$ cat src/rtl/rv_pipe_pkg.sv
// Shared RISC-V pipeline types and constants: datapath width, NOP encoding, IF/ID bundle.
// Latency: n/a (package only).
// Backpressure: n/a (package only).
package rv_pipe_pkg;

    localparam int              XLEN         = 32;
    localparam logic [31:0]     NOP_INSTR    = 32'h0000_0013;   // addi x0, x0, 0
    localparam logic [XLEN-1:0] RESET_PC_DEF = '0;

    // Contents of the IF/ID pipeline register
    typedef struct packed {
        logic [XLEN-1:0] pc;
        logic [XLEN-1:0] pc4;
        logic [31:0]     instr;
        logic            valid;
    } if_id_t;

    // Sequential next PC; wraps modulo 2^XLEN with no overflow indication
    function automatic logic [XLEN-1:0] pc_inc(input logic [XLEN-1:0] pc);
        return pc + XLEN'(4);
    endfunction

endpackage

$ cat src/rtl/if_id_reg.sv
// IF/ID pipeline register: loads a fetched bundle, holds it, or replaces it with a NOP bubble.
// Latency: one cycle from dat_i to dat_o when loaded.
// Backpressure: bubble_i wins over load_i; with neither asserted the contents are held (stall).
module if_id_reg (
    input  logic                clk,
    input  logic                rst_n,
    input  logic                bubble_i,
    input  logic                load_i,
    input  rv_pipe_pkg::if_id_t dat_i,
    output rv_pipe_pkg::if_id_t dat_o
);
    import rv_pipe_pkg::*;

    if_id_t ifid_q;
    if_id_t ifid_d;

    // Next contents: a bubble keeps pc/pc4 so downstream sees stable link values
    always_comb begin
        ifid_d = ifid_q;
        if (bubble_i) begin
            ifid_d.instr = NOP_INSTR;
            ifid_d.valid = 1'b0;
        end else if (load_i) begin
            ifid_d = dat_i;
        end
    end

    // Register with asynchronous reset to an empty (bubble) slot
    always_ff @(posedge clk or negedge rst_n) begin
        if (!rst_n) begin
            ifid_q.pc    <= '0;
            ifid_q.pc4   <= XLEN'(4);
            ifid_q.instr <= NOP_INSTR;
            ifid_q.valid <= 1'b0;
        end else begin
            ifid_q <= ifid_d;
        end
    end

    assign dat_o = ifid_q;

endmodule

$ cat src/rtl/if_fetch_stage.sv
// Instruction fetch: owns the PC, addresses imem, captures word+PC into IF/ID. Optional: IF_MISALIGN_CHECK_EN.
// Latency: instruction at imem_addr_o appears on if_id_* one cycle later (async-read memory).
// Backpressure: start > redirect_i > stall_i > flush_i; stall holds PC and IF/ID, flush bubbles IF/ID.
module if_fetch_stage #(
    parameter int                                 XLEN     = rv_pipe_pkg::XLEN,
    parameter logic [rv_pipe_pkg::XLEN-1:0]       RESET_PC = rv_pipe_pkg::RESET_PC_DEF
) (
    input  logic            clk,
    input  logic            rst_n,
    input  logic            start,
    input  logic            stall_i,
    input  logic            flush_i,
    input  logic            redirect_i,
    input  logic [XLEN-1:0] redirect_pc_i,
    output logic [XLEN-1:0] imem_addr_o,
    input  logic [31:0]     imem_rdata_i,
    output logic [XLEN-1:0] if_id_pc_o,
    output logic [XLEN-1:0] if_id_pc4_o,
    output logic [31:0]     if_id_instr_o,
`ifdef IF_MISALIGN_CHECK_EN
    output logic            if_id_misalign_o,
`endif
    output logic            if_id_valid_o
);
    import rv_pipe_pkg::*;

    logic [XLEN-1:0] pc_q;
    logic [XLEN-1:0] pc_d;
    logic [XLEN-1:0] pc_plus4;
    logic [XLEN-1:0] redirect_aligned;
    logic            ifid_bubble;
    logic            ifid_load;
    if_id_t          fetch_dat;
    if_id_t          ifid_dat;

    assign pc_plus4         = pc_inc(pc_q);
    // Masking (rather than slicing) keeps all target bits in use; low bits are dropped
    assign redirect_aligned = redirect_pc_i & ~XLEN'(3);

    // Next PC selection in priority order
    always_comb begin
        pc_d = pc_plus4;
        if (start) begin
            pc_d = RESET_PC;
        end else if (redirect_i) begin
            pc_d = redirect_aligned;
        end else if (stall_i) begin
            pc_d = pc_q;
        end
    end

    // PC register
    always_ff @(posedge clk or negedge rst_n) begin
        if (!rst_n) begin
            pc_q <= RESET_PC;
        end else begin
            pc_q <= pc_d;
        end
    end

    // IF/ID control: redirect beats stall because the redirecting branch is older
    always_comb begin
        ifid_bubble = start | redirect_i | (flush_i & ~stall_i);
        ifid_load   = ~start & ~redirect_i & ~stall_i & ~flush_i;
    end

    assign fetch_dat.pc    = pc_q;
    assign fetch_dat.pc4   = pc_plus4;
    assign fetch_dat.instr = imem_rdata_i;
    assign fetch_dat.valid = 1'b1;

    if_id_reg u_if_id_reg (
        .clk      (clk),
        .rst_n    (rst_n),
        .bubble_i (ifid_bubble),
        .load_i   (ifid_load),
        .dat_i    (fetch_dat),
        .dat_o    (ifid_dat)
    );

    assign imem_addr_o   = pc_q;
    assign if_id_pc_o    = ifid_dat.pc;
    assign if_id_pc4_o   = ifid_dat.pc4;
    assign if_id_instr_o = ifid_dat.instr;
    assign if_id_valid_o = ifid_dat.valid;

`ifdef IF_MISALIGN_CHECK_EN
    // pend: last redirect target was misaligned and nothing at the new PC is captured yet
    logic misal_pend_q;
    logic misal_pend_d;
    logic misal_flag_q;
    logic misal_flag_d;

    // Misalign tracking follows the same priority as the IF/ID register
    always_comb begin
        misal_pend_d = misal_pend_q;
        misal_flag_d = misal_flag_q;
        if (start) begin
            misal_pend_d = 1'b0;
            misal_flag_d = 1'b0;
        end else if (redirect_i) begin
            misal_pend_d = |redirect_pc_i[1:0];
            misal_flag_d = 1'b0;
        end else if (stall_i) begin
            misal_pend_d = misal_pend_q;
        end else if (flush_i) begin
            // first word at the new PC is discarded, so its flag goes with it
            misal_pend_d = 1'b0;
            misal_flag_d = 1'b0;
        end else begin
            misal_flag_d = misal_pend_q;
            misal_pend_d = 1'b0;
        end
    end

    // Misalign state registers
    always_ff @(posedge clk or negedge rst_n) begin
        if (!rst_n) begin
            misal_pend_q <= 1'b0;
            misal_flag_q <= 1'b0;
        end else begin
            misal_pend_q <= misal_pend_d;
            misal_flag_q <= misal_flag_d;
        end
    end

    assign if_id_misalign_o = misal_flag_q;
`endif

endmodule

$ cat config.mk
export PLATFORM = asap7
export DESIGN_NAME = if_fetch_stage
export DESIGN_NICKNAME = d
export VERILOG_FILES = /design/src/rtl/rv_pipe_pkg.sv /design/src/rtl/if_id_reg.sv /design/src/rtl/if_fetch_stage.sv
export SDC_FILE = /design/constraint.sdc
export NUM_CORES = 1
export LEC_CHECK = 0
export ABC_AREA = 1
export BUFFER_PORTS_ARGS = -buffer_cell BUFx2_ASAP7_75t_R
export CORE_MARGIN = 1
export CORE_UTILIZATION = 60
export CORNER = TC
export CTS_BUF_LIST = BUFx8_ASAP7_75t_R
export CTS_CLUSTER_DIAMETER = 10
export DETAILED_ROUTE_END_ITERATION = 10
export GPL_TIMING_DRIVEN = 0
export PLACE_DENSITY_LB_ADDON = 0.25
export SYNTH_ARGS = -nofsm -noshare
export SYNTH_HDL_FRONTEND = slang
export SYNTH_SLANG_ARGS = --single-unit
$ cat constraint.sdc
# times in ps, capacitances in fF
create_clock -name clk -period 580 [get_ports clk]
set_input_delay 58 -clock clk [delete_from_list [all_inputs] [get_ports clk]]
set_output_delay 58 -clock clk [all_outputs]
set_load 2 [all_outputs]
# ---- Word level (Yosys, flattened, before mapping)
# Index checks and enable logic that the tools add are counted.
dict set report op_classes {
  n_addsub 1
  eq_ne 1
  n_mux 5
  bitwise_logic 11
  reduce_logical 2
}
# cell count
set op_table {}
lappend op_table {{32-bit 2-to-1 mux} 3}
lappend op_table {{33-bit 2-to-1 mux} 2}
lappend op_table {{32-bit by 3-bit adder with 32-bit output (second input constant)} 1}
lappend op_table {{1-bit NOT} 5}
lappend op_table {{1-bit bitwise AND} 4}
lappend op_table {{3-bit by 2-bit != test with 1-bit output (second input constant)} 1}
lappend op_table {{1-bit bitwise OR} 2}
lappend op_table {{2-bit AND reduction} 1}
lappend op_table {{2-bit nonzero test} 1}
dict set report word_totals {
  reg_bits 129
  wordCells 25
}

# ---- Longest topological paths before layout
# Gate-level depths: netlist of run 1.
dict set report depth {
  ltp_word 6
  ltp_mapped 9
  depth_no_buf 8
}

# ---- By module
# From an unflattened synthesis of run 1, not the netlist that was laid out.
dict set report hier_totals {
  cells_unflattened 869
  hier_area_um2 134.092
}
# module instances cells_each area_each_um2 seq_area_each_um2
set modules_own_cells {}
lappend modules_own_cells {if_id_reg 1 525 92.437 36.771}
lappend modules_own_cells {if_fetch_stage 1 344 41.655 11.372}

# ---- Worst setup path before layout of run 1
# Ideal clock, no wire load.
dict set report synth_path {
  path_type {flip-flop to flip-flop}
  start {reg pc_q[3], in the netlist imem_addr_o[3]}
  end {reg pc_q[31], in the netlist imem_addr_o[31]}
  setup_time_ps 24.4
  arrival_time_ps 240.7
  path_slack_ps 314.9
  stages_incl_launch_ff 9
  path_buffers 0
  period_less_slack_ps 265.1
  cell_sequence {DFFASRHQNx1 -> NOR2x2 -> NAND2x2 -> NOR2x1 -> NAND2x2 -> NOR2x1 -> NAND2x1 -> AOI21x1 -> OAI21x1}
}
dict set report synth_via {
  elab_chain_len 4
}
# item line_no
set synth_rtl {}
lappend synth_rtl {{start: declaration} if_fetch_stage.sv:27} ;# logic [XLEN-1:0] pc_q;
lappend synth_rtl {{start signal: assignment} if_fetch_stage.sv:57} ;# pc_q <= pc_d;
lappend synth_rtl {{32-bit by 3-bit adder with 32-bit output} rv_pipe_pkg.sv:20} ;# return pc + XLEN'(4);
lappend synth_rtl {{32-bit 2-to-1 mux} if_fetch_stage.sv:47} ;# end else if (stall_i) begin
lappend synth_rtl {{32-bit 2-to-1 mux} if_fetch_stage.sv:45} ;# end else if (redirect_i) begin
lappend synth_rtl {{32-bit 2-to-1 mux} if_fetch_stage.sv:43} ;# if (start) begin
# No other way between the ends. The select of a mux whose other input is x is not followed.
# A chain may end at the register's enable or synchronous reset.

# ---- Worst setup path in the final report of run 1
dict set report layout_path {
  start {reg pc_q[2], in the netlist imem_addr_o[2]}
  end {reg pc_q[31], in the netlist imem_addr_o[31]}
}
# Same word-level chain as after synthesis.

==> results of run 1 <==
critical path: stages, from the launching register on:
cell and delay, ps:
DFFASRHQNx1 79, NOR2x2 30, NAND2x2 33, NOR2x1 28
NAND2x2 33, NOR2x1 20, NAND2x1 20, AOI21x1 14
OAI21x1 15
cell type report:
class                      instances  share of cell area
tie                              129              0.0450
buffer                            52              0.0351
multi-input combinational        400               0.330
clock buffer                      18              0.0251
timing repair buffer             192               0.118
inverter                         135              0.0472
sequential                       123               0.372
clock inverter                    13             0.00605
tap                               94              0.0219
sequential cells by signal, summed over array words and instances, names as in the netlist:
signal / flops
imem_addr_o: 30
u_if_id_reg.dat_o: 93
report_power, final:
group	switching, W	leakage (nW)	internal [W]	total (W)
sequential	0.0000153	19.2	0.000209	0.000224
combinational	0.0000885	63.3	0.0000691	0.000158
clock	0.0000954	4.96	0.000110	0.000206
total	0.000199	87.5	0.000388	0.000587
kinds of logic after synthesis:
family                    share of synthesized area
other                                      0.000889
and+or+nand+nor                               0.197
DFF                                           0.474
AOI/OAI and AO/OA                             0.198
buffers and inverters                         0.105
xor gates and xnor gates                     0.0250
synth_stat cells (7+ instances only):
cell           n
AOI21x1       19
NOR2x1        81
INVx1        134
NOR3x1         7
BUFx2         35
OA21x2        12
NAND2x2        8
XOR2x2        11
NAND2x1       63
AND2x2        20
BUFx3          7
AO21x1        57
OAI21x1       41
DFFASRHQNx1  123
OR2x2          7
AO32x1        34
worst max path at each step:
stage	endpoint	cells after the start	startpoint	slack [ps]
floorplan	imem_addr_o[31]$_DFFE_PN0P_	8	imem_addr_o[3]$_DFFE_PN0P_	315
detailed placement	imem_addr_o[31]$_DFFE_PN0P_	8	imem_addr_o[2]$_DFFE_PN0P_	287
CTS	imem_addr_o[31]$_DFFE_PN0P_	8	imem_addr_o[2]$_DFFE_PN0P_	290
finish	imem_addr_o[31]$_DFFE_PN0P_	8	imem_addr_o[2]$_DFFE_PN0P_	282
global route	imem_addr_o[31]$_DFFE_PN0P_	8	imem_addr_o[2]$_DFFE_PN0P_	276
global placement	u_if_id_reg.dat_o[1]$_DFFE_PN1P_	1	rst_n	209
metrics by stage:
stage | setup slack, ps | utilization | hold slack, ps | area [um^2] | total power, W
3_3_place_gp | 209 | 0.745 | 56.2 | 121 | 0.000382
3_5_place_dp | 287 | 0.751 | 56.8 | 121 | 0.000385
2_1_floorplan | 315 | - | 31.3 | 104 | 0.000328
5_1_grt | 276 | 0.775 | 2.19 | 125 | 0.000606
6_report | 282 | 0.775 | 3.86 | 125 | 0.000587
4_1_cts | 290 | 0.775 | 3.38 | 125 | 0.000588
routing by layer:
layer / vias up / GRT usage / routed length, um
M3: 582 / 0.263 / 1110
M5: 2 / 0.0386 / 109
M4: 126 / 0.0676 / 361
M7: - / 0 / 0
M2: 3933 / 0.269 / 701
M6: 0 / 0 / 0
M1: 2780 / - / -
==> results.py, run 1 <==
metrics = {
    "run_status": {
        "status": "finished clean",
    },
    "floorplan": {
        "io_pins": 199,
        "dieArea_um2": 219,
        "row_count": 47,
        "start_util": 0.608,
        "fp.dieH_um": 14.8,
        "die_width_um": 14.8,
        "core_um2": 162,
    },
    "clocking": {
        "htree_num_levels": 4,
        "root_buffer": "BUFx8",
        "cts_setup_buffers": 0,
        "clock_sinks": 123,
        "clk_pin_slew_ps": 15,
        "cts_hold_buf": 0,
        "cts_buffer_depth": 2,
        "insertion_delay_ps": 63,
        "cts_buffers": 17,
        "post_cts_resized": 0,
        "cts_tree": "built",
    },
    "worst_setup_path": {
        "cp_max_fo": 5,
        "worst-setup-path-type": "reg -> reg",
        "r2r-end": "imem_addr_o[31]$_DFFE_PN0P_",
        "rr_startpoint": "imem_addr_o[2]$_DFFE_PN0P_",
        "arrival_ps": 339,
        "worstPathRequired_ps": 622,
        "start_kind": "flip-flop",
        "reg2reg_depth": 8,
        "ff2ff_setup_slack_ps": 282,
        "critPathCaptureType": "flip-flop",
    },
    "grt": {
        "grt-ovfl-total": 0,
        "grt_pass1_vias": 7083,
        "grt_max_degree": 55,
        "grt_pass1_wl_um": 3510,
        "grt_usage": 0.130,
    },
    "sta": {
        "setup_viol": 0,
        "rsz0062_at_grt": "no",
        "slew_viol_final": 0,
        "finalHoldViolations": 0,
        "slew_headroom": 0.683,
        "fin_crit_sh": 0.513,
        "tightest_slew_ps": 101,
        "period_needed_ps": 298,
        "skew_ps": 4.95,
        "max_freq_ghz": 3.36,
        "tns_ps": 0,
    },
    "layout": {
        "layout-drive-gt1-share": 0.325,
        "mostFrequentLayoutCells": "224 x BUFx2, 138 x INVx1, 123 x DFFASRHQNx1, 123 x TIEHIx1, 81 x NOR2x1",
        "fillers": 874,
        "layout_commonest_cell": "BUFx2",
        "final_nets": 1120,
        "antenna_cells": 0,
        "fin_cells": 1156,
        "multi_input_area_um2": 41.4,
        "area_delta_synth_final_pct": 27.4,
        "ff_latch_area_um2": 46.6,
    },
    "synthesis": {
        "ys_top_cells_by_area": "DFFASRHQNx1 47%, NOR2x1 7.2%, INVx1 6.0%, NAND2x1 5.6%, AO21x1 5.1%",
        "synth_flop_cell": "DFFASRHQNx1",
        "ys_seq_area_frac": 0.474,
        "yosys_warnings": 1,
        "yosysTopAreaCellShare": 0.474,
        "ys_seq_elements": 123,
        "synthArstFlopShare": 1.00,
        "yosysTopAreaCell": "DFFASRHQNx1",
        "synth_area_per_cell_um2": 0.138,
        "synth_area_um2": 98.4,
        "netlist_instances": 712,
        "yosys.cell_types.count": 32,
    },
    "routing": {
        "firstDrtPassIters": 4,
        "drt-total-wl_um": 2280,
        "postRouteAntennaNets": 0,
        "vias": 7423,
        "drc": 0,
        "drt-vias-per-instance": 6.42,
        "first_iter_violations": 186,
        "wire_per_inst_um": 1.98,
    },
    "place": {
        "dp_hpwl_um": 1790,
        "gp_congestion": 0.585,
        "place_inst": 1125,
        "port_buffers": 190,
    },
    "power": {
        "p_leak_nw": 87.5,
        "max-vdd-ir-drop_uv": 1930,
        "power_density_nw_per_um2": 4680,
    },
    "flow_run": {
        "maxCapViolCount": 0,
    },
    "min_path": {
        "hold_class": "in -> async",
    },
}
(Power assumes the default switching activity.)
==> inputs of run 2 (changes only) <==
- ABC_AREA: 1 -> 0
- CORE_UTILIZATION: 60 -> 49
- clock period: 580 -> 250 ps (I/O delays scaled with it)
==> results.py, run 2 <==
metrics = {
    "sta": {
        "slew_viol_final": 0,
        "setup_viol": 50,
        "skew_ps": 5.07,
        "rsz0062_at_grt": "yes",
        "tightest_slew_ps": 115,
        "finalHoldViolations": 0,
        "max_freq_ghz": 3.10,
        "fin_hold_ws_ps": 2.48,
        "slew_headroom": 0.641,
        "setup_ws_ps": -72.8,
        "fin_crit_sh": 1.29,
        "period_needed_ps": 323,
    },
    "synthesis": {
        "synth_flop_cell": "DFFASRHQNx1",
        "netlist_top_cells_count": "132 x INVx1, 123 x DFFASRHQNx1, 48 x AO21x1",
        "ys_top_cells_by_area": "DFFASRHQNx1 52%, INVx1 6.5%, AO32x1 5.2%, AO21x1 4.7%, OR2x2 3.8%",
        "yosys_warnings": 1,
        "synth_area_um2": 89.2,
        "yosys.cell_types.count": 34,
        "yosysTopAreaCell": "DFFASRHQNx1",
        "ys_seq_elements": 123,
        "netlist_instances": 623,
        "ys_seq_area_frac": 0.523,
        "synth_area_per_cell_um2": 0.143,
        "yosysTopAreaCellShare": 0.523,
        "yosysMostFrequentCell": "INVx1",
        "synthArstFlopShare": 1.00,
    },
    "routing": {
        "drt-total-wl_um": 2420,
        "first_iter_violations": 233,
        "vias": 7878,
        "postRouteAntennaNets": 0,
        "drt-vias-per-instance": 6.56,
        "wire_per_inst_um": 2.01,
        "firstDrtPassIters": 4,
        "drc": 0,
    },
    "floorplan": {
        "fp.dieH_um": 15.5,
        "row_count": 49,
        "core_um2": 178,
        "dieArea_um2": 240,
        "die_width_um": 15.5,
        "io_pins": 199,
        "start_util": 0.501,
    },
    "flow_run": {
        "maxCapViolCount": 0,
    },
    "min_path": {
        "hold_class": "in -> reg",
        "hold-path-cell-count": 3,
    },
    "clocking": {
        "root_buffer": "BUFx8",
        "cts_buffers": 17,
        "cts_tree": "built",
        "insertion_delay_ps": 63,
        "clk_pin_slew_ps": 15,
        "clock_sinks": 123,
        "cts_buffer_depth": 2,
        "htree_num_levels": 4,
    },
    "power": {
        "power.internal_w": 0.000946,
        "clkPwrFrac": 0.356,
        "p_comb_frac": 0.273,
        "power_density_nw_per_um2": 10900,
        "max-vdd-ir-drop_uv": 4490,
        "p_sw_frac": 0.325,
        "p_leak_nw": 102,
        "p_sw_w": 0.000455,
        "p_seq_frac": 0.372,
    },
    "layout": {
        "antenna_cells": 0,
        "largest_register_ffs": 93,
        "area_delta_synth_final_pct": 43.5,
        "layout_commonest_cell": "BUFx2",
        "final_nets": 1161,
        "layout-drive-gt1-share": 0.486,
        "multi_input_area_um2": 33.9,
        "fin_cells": 1201,
        "fillers": 939,
        "mostFrequentLayoutCells": "316 x BUFx2, 132 x INVx1, 123 x DFFASRHQNx1, 123 x TIEHIx1, 48 x AO21x1",
        "ff_latch_area_um2": 46.6,
        "post-route-util": 0.719,
    },
    "place": {
        "dp_hpwl_um": 1710,
        "gp_congestion": 0.562,
        "port_buffers": 190,
        "place_inst": 1040,
    },
    "grt": {
        "grt-ovfl-total": 0,
        "grt_max_degree": 50,
        "grt_usage": 0.121,
        "grt_pass1_vias": 7218,
        "grt_pass1_wl_um": 3690,
    },
    "worst_setup_path": {
        "arrival_ps": 378,
        "cp_max_fo": 7,
        "critPathCaptureType": "flip-flop",
        "worst-setup-path-type": "reg -> reg",
        "worstPathRequired_ps": 305,
        "reg2reg_depth": 5,
        "start_kind": "flip-flop",
        "ff2ff_setup_slack_ps": -73,
    },
    "run_status": {
        "violations": "setup timing",
        "status": "complete, but fails checks",
    },
}
[run 2: changes by cell type in the layout (fill, tap and decap cells not counted), moves of 17 or more]
cell / before / now
BUFx2: 224 / 316
NOR2x1: 81 / 8
NAND2x1: 63 / 7
OAI21x1: 41 / 9
OR2x2: 7 / 37
BUFx3: 7 / 36
OA21x2: 12 / 32
OR3x1: 2 / 20
AOI21x1: 19 / 2
[run 2: metal layers]
metal  up-vias  routed length [um]  GRT usage
M1        2870                   -          -
M2        4165                 794      0.264
M3         702                1200      0.249
M4         141                 293     0.0390
M5           0                 124     0.0427
M6           0                   0          0
M7           -                   0          0
[run 2: power groups by stage]
stage               sequential [W]  combinational [W]  clock [W]
floorplan                 0.000530           0.000216          0
global route              0.000523           0.000400   0.000519
detailed placement        0.000534           0.000343          0
finish                    0.000521           0.000382   0.000498
global placement          0.000533           0.000336          0
CTS                       0.000521           0.000376   0.000499
[run 2: area by class of cell]
cell class	count	area share
Tie cell	129	0.0441
Clock inverter	13	0.00741
Inverter	132	0.0452
Buffer	42	0.0246
Timing Repair Buffer	325	0.202
Clock buffer	18	0.0246
Sequential cell	123	0.364
Tap cell	98	0.0223
Multi-Input combinational cell	321	0.265
[run 2: cells by family (layout without fill, tap and decap cells)]
| family | after synthesis | after routing | share of synthesized area |
|---|---|---|---|
| and+or+nand+nor | 145 | 145 | 0.147 |
| AOI/OAI and AO/OA | 162 | 162 | 0.201 |
| buffers and inverters | 177 | 530 | 0.103 |
| xor gates and xnor gates | 14 | 14 | 0.0252 |
| other | 2 | 129 | 0.000981 |
| DFF | 123 | 123 | 0.523 |
[run 2: metrics by stage]
step	setup slack (ps)	total power, W	setup TNS, ps	cell area, um^2
2_1_floorplan	-79.6	0.000746	-2084	94.7
3_3_place_gp	-98.4	0.000870	-3596	111
3_5_place_dp	-100	0.000876	-3307	112
4_1_cts	-84.7	0.00140	-2745	125
5_1_grt	-77.6	0.00144	-2626	128
6_report	-72.8	0.00140	-2409	128
[run 2: repair_timing]
action / 4_1_cts / 5_1_grt
gates resized for setup: 17 / 25
gates cloned: 0 / 1
hold endpoints to repair: 79 / 1
setup buffers: 20 / 26
pin swaps: 14 / 27
hold buffers: 87 / 1
endpoints found under the setup margin: 49 / 51
[run 2: path summary, 6_finish.rpt]
| kind | from | end |
|---|---|---|
| setup / recovery | imem_addr_o[3]$_DFFE_PN0P_ | imem_addr_o[31]$_DFFE_PN0P_ |
| hold / removal | redirect_pc_i[15] | imem_addr_o[15]$_DFFE_PN0P_ |
| setup reg to reg | imem_addr_o[3]$_DFFE_PN0P_ | imem_addr_o[31]$_DFFE_PN0P_ |
| hold reg to reg | u_if_id_reg.dat_o[59]$_DFFE_PN0P_ | u_if_id_reg.dat_o[59]$_DFFE_PN0P_ |
| max in group asynchronous | rst_n | u_if_id_reg.dat_o[13]$_DFFE_PN0P_ |
| min in group asynchronous | rst_n | u_if_id_reg.dat_o[1]$_DFFE_PN1P_ |
[run 2: worst max-delay path, stage by stage, from the launching register on]
cell and delay, ps:
DFFASRHQNx1 63, OR5x1 61, OR3x2 46, OR4x2 58, OR5x1 49, OA211x2 36
==> inputs of run 3 (changes only) <==
- CORE_UTILIZATION: 49 -> 50
- clock period: 250 -> 310 ps (I/O delays scaled with it)
==> results.py, run 3 (same netlist as run 2, synthesis figures left out) <==
metrics = {
    "worst_setup_path": {
        "rr_startpoint": "imem_addr_o[15]$_DFFE_PN0P_",
        "crit_slowest_cell": "OR4x2",
        "r2r-end": "imem_addr_o[31]$_DFFE_PN0P_",
        "start_kind": "flip-flop",
        "slowest_delay_ps": 60,
        "arrival_ps": 382,
        "critPathCaptureType": "flip-flop",
        "path_common_cell": "OR4x2",
        "cp_max_fo": 7,
        "worstPathRequired_ps": 365,
        "worst-setup-path-type": "reg -> reg",
        "ff2ff_setup_slack_ps": -16,
        "worstPathCellList": "BUFx6f, OR4x1, OR4x2, OR4x2, OR5x1, OA211x2",
        "reg2reg_depth": 6,
    },
    "sta": {
        "skew_ps": 3.86,
        "rsz0062_at_grt": "yes",
        "setup_viol": 8,
        "fin_hold_ws_ps": 2.94,
        "setup_ws_ps": -16.4,
        "slew_viol_final": 0,
        "max_freq_ghz": 3.06,
        "tightest_slew_ps": 130,
        "fin_crit_sh": 1.05,
        "period_needed_ps": 326,
        "slew_headroom": 0.593,
        "finalHoldViolations": 0,
    },
    "floorplan": {
        "start_util": 0.507,
        "core_um2": 176,
        "fp.dieH_um": 15.4,
        "io_pins": 199,
        "dieArea_um2": 236,
        "die_width_um": 15.4,
        "row_count": 49,
    },
    "grt": {
        "grt_max_degree": 51,
        "grt_usage": 0.120,
        "grt-ovfl-total": 0,
        "grt_pass1_vias": 6897,
        "grt_pass1_wl_um": 3490,
    },
    "clocking": {
        "clk_pin_slew_ps": 17,
        "cts_buffer_depth": 2,
        "cts_tree": "built",
        "clock_sinks": 123,
        "root_buffer": "BUFx8",
        "insertion_delay_ps": 63,
        "htree_num_levels": 4,
        "cts_buffers": 17,
    },
    "routing": {
        "drt-total-wl_um": 2320,
        "first_iter_violations": 202,
        "postRouteAntennaNets": 0,
        "wire_per_inst_um": 2.02,
        "drc": 0,
        "vias": 7643,
        "drt-vias-per-instance": 6.65,
        "firstDrtPassIters": 4,
    },
    "layout": {
        "area_delta_synth_final_pct": 38.0,
        "mostFrequentLayoutCells": "279 x BUFx2, 132 x INVx1, 123 x DFFASRHQNx1, 123 x TIEHIx1, 48 x AO21x1",
        "final_design_area_no_fill_um2": 123,
        "final_nets": 1108,
        "layout_commonest_cell": "BUFx2",
        "post-route-util": 0.700,
        "antenna_cells": 0,
        "fillers": 949,
        "layout-drive-gt1-share": 0.456,
        "largest_register_ffs": 93,
    },
    "place": {
        "port_buffers": 190,
        "gp_congestion": 0.563,
        "place_area_um2": 112,
        "place_ws_ps": -41.7,
        "dp_hpwl_um": 1680,
    },
    "min_path": {
        "hold_class": "in -> reg",
        "hold-path-cell-count": 4,
        "holdCritStartpoint": "imem_rdata_i[4]",
        "whs_endpoint": "u_if_id_reg.dat_o[5]$_DFFE_PN1P_",
    },
    "power": {
        "p_leak_nw": 94.5,
        "max-vdd-ir-drop_uv": 4450,
        "power.total_w": 0.00115,
        "power_density_nw_per_um2": 9310,
    },
    "flow_run": {
        "maxCapViolCount": 0,
    },
    "run_status": {
        "violations": "setup timing",
        "status": "complete, but fails checks",
    },
}
run 3: per-layer routing:
layer	wire length [um]	track usage
M2	711	0.264
M3	1110	0.237
M4	356	0.0477
M5	145	0.0445
M6	0	0
M7	0	0
run 3: how the worst max path moves through the flow:
stage / from / to / depth (start not counted)
5_1_grt: imem_addr_o[15]$_DFFE_PN0P_ / imem_addr_o[31]$_DFFE_PN0P_ / 6
4_1_cts: imem_addr_o[6]$_DFFE_PN0P_ / imem_addr_o[31]$_DFFE_PN0P_ / 6
3_5_place_dp: imem_addr_o[2]$_DFFE_PN0P_ / imem_addr_o[31]$_DFFE_PN0P_ / 6
6_report: imem_addr_o[15]$_DFFE_PN0P_ / imem_addr_o[31]$_DFFE_PN0P_ / 6
2_1_floorplan: imem_addr_o[2]$_DFFE_PN0P_ / imem_addr_o[31]$_DFFE_PN0P_ / 6
3_3_place_gp: rst_n / u_if_id_reg.dat_o[35]$_DFFE_PN1P_ / 1
run 3: per-stage QoR:
step	cells	TNS [ps]
2_1_floorplan	750	-71.6
3_3_place_gp	1038	-862
3_5_place_dp	1040	-780
4_1_cts	1135	-58.2
5_1_grt	1149	-122
6_report	1149	-60.0
run 3: cell type report:
cell class	instances	area, um^2	share of cell area
clock buffer	19	3.32	0.0270
multi-input combinational	321	33.4	0.271
tap	98	2.86	0.0232
clock inverter	13	1.14	0.00924
tie	129	5.64	0.0458
inverter	132	5.77	0.0469
sequential	123	46.6	0.379
buffer	44	3.44	0.0280
timing repair buffer	270	20.9	0.170
run 3: worst max-delay path: cells and delay by family (launching register included):
family / cells / cell delay (ps)
buffers and inverters: 1 / 24
flip-flops: 1 / 60
AO/OA/AOI/OAI: 1 / 36
AND/OR/NAND/NOR: 4 / 198
run 3: timing repair:
action,in CTS,in global routing
setup buffers,18,10
pin swaps,4,8
endpoints found under the setup margin,34,31
hold buffers,45,5
hold endpoints to repair,78,6
resized for setup,6,7
run 3: power by group:
group | total, W | internal [W] | switching, W
Sequential | 0.000419 | 0.000399 | 0.0000202
Combinational | 0.000297 | 0.000145 | 0.000152
Clock | 0.000429 | 0.000227 | 0.000202
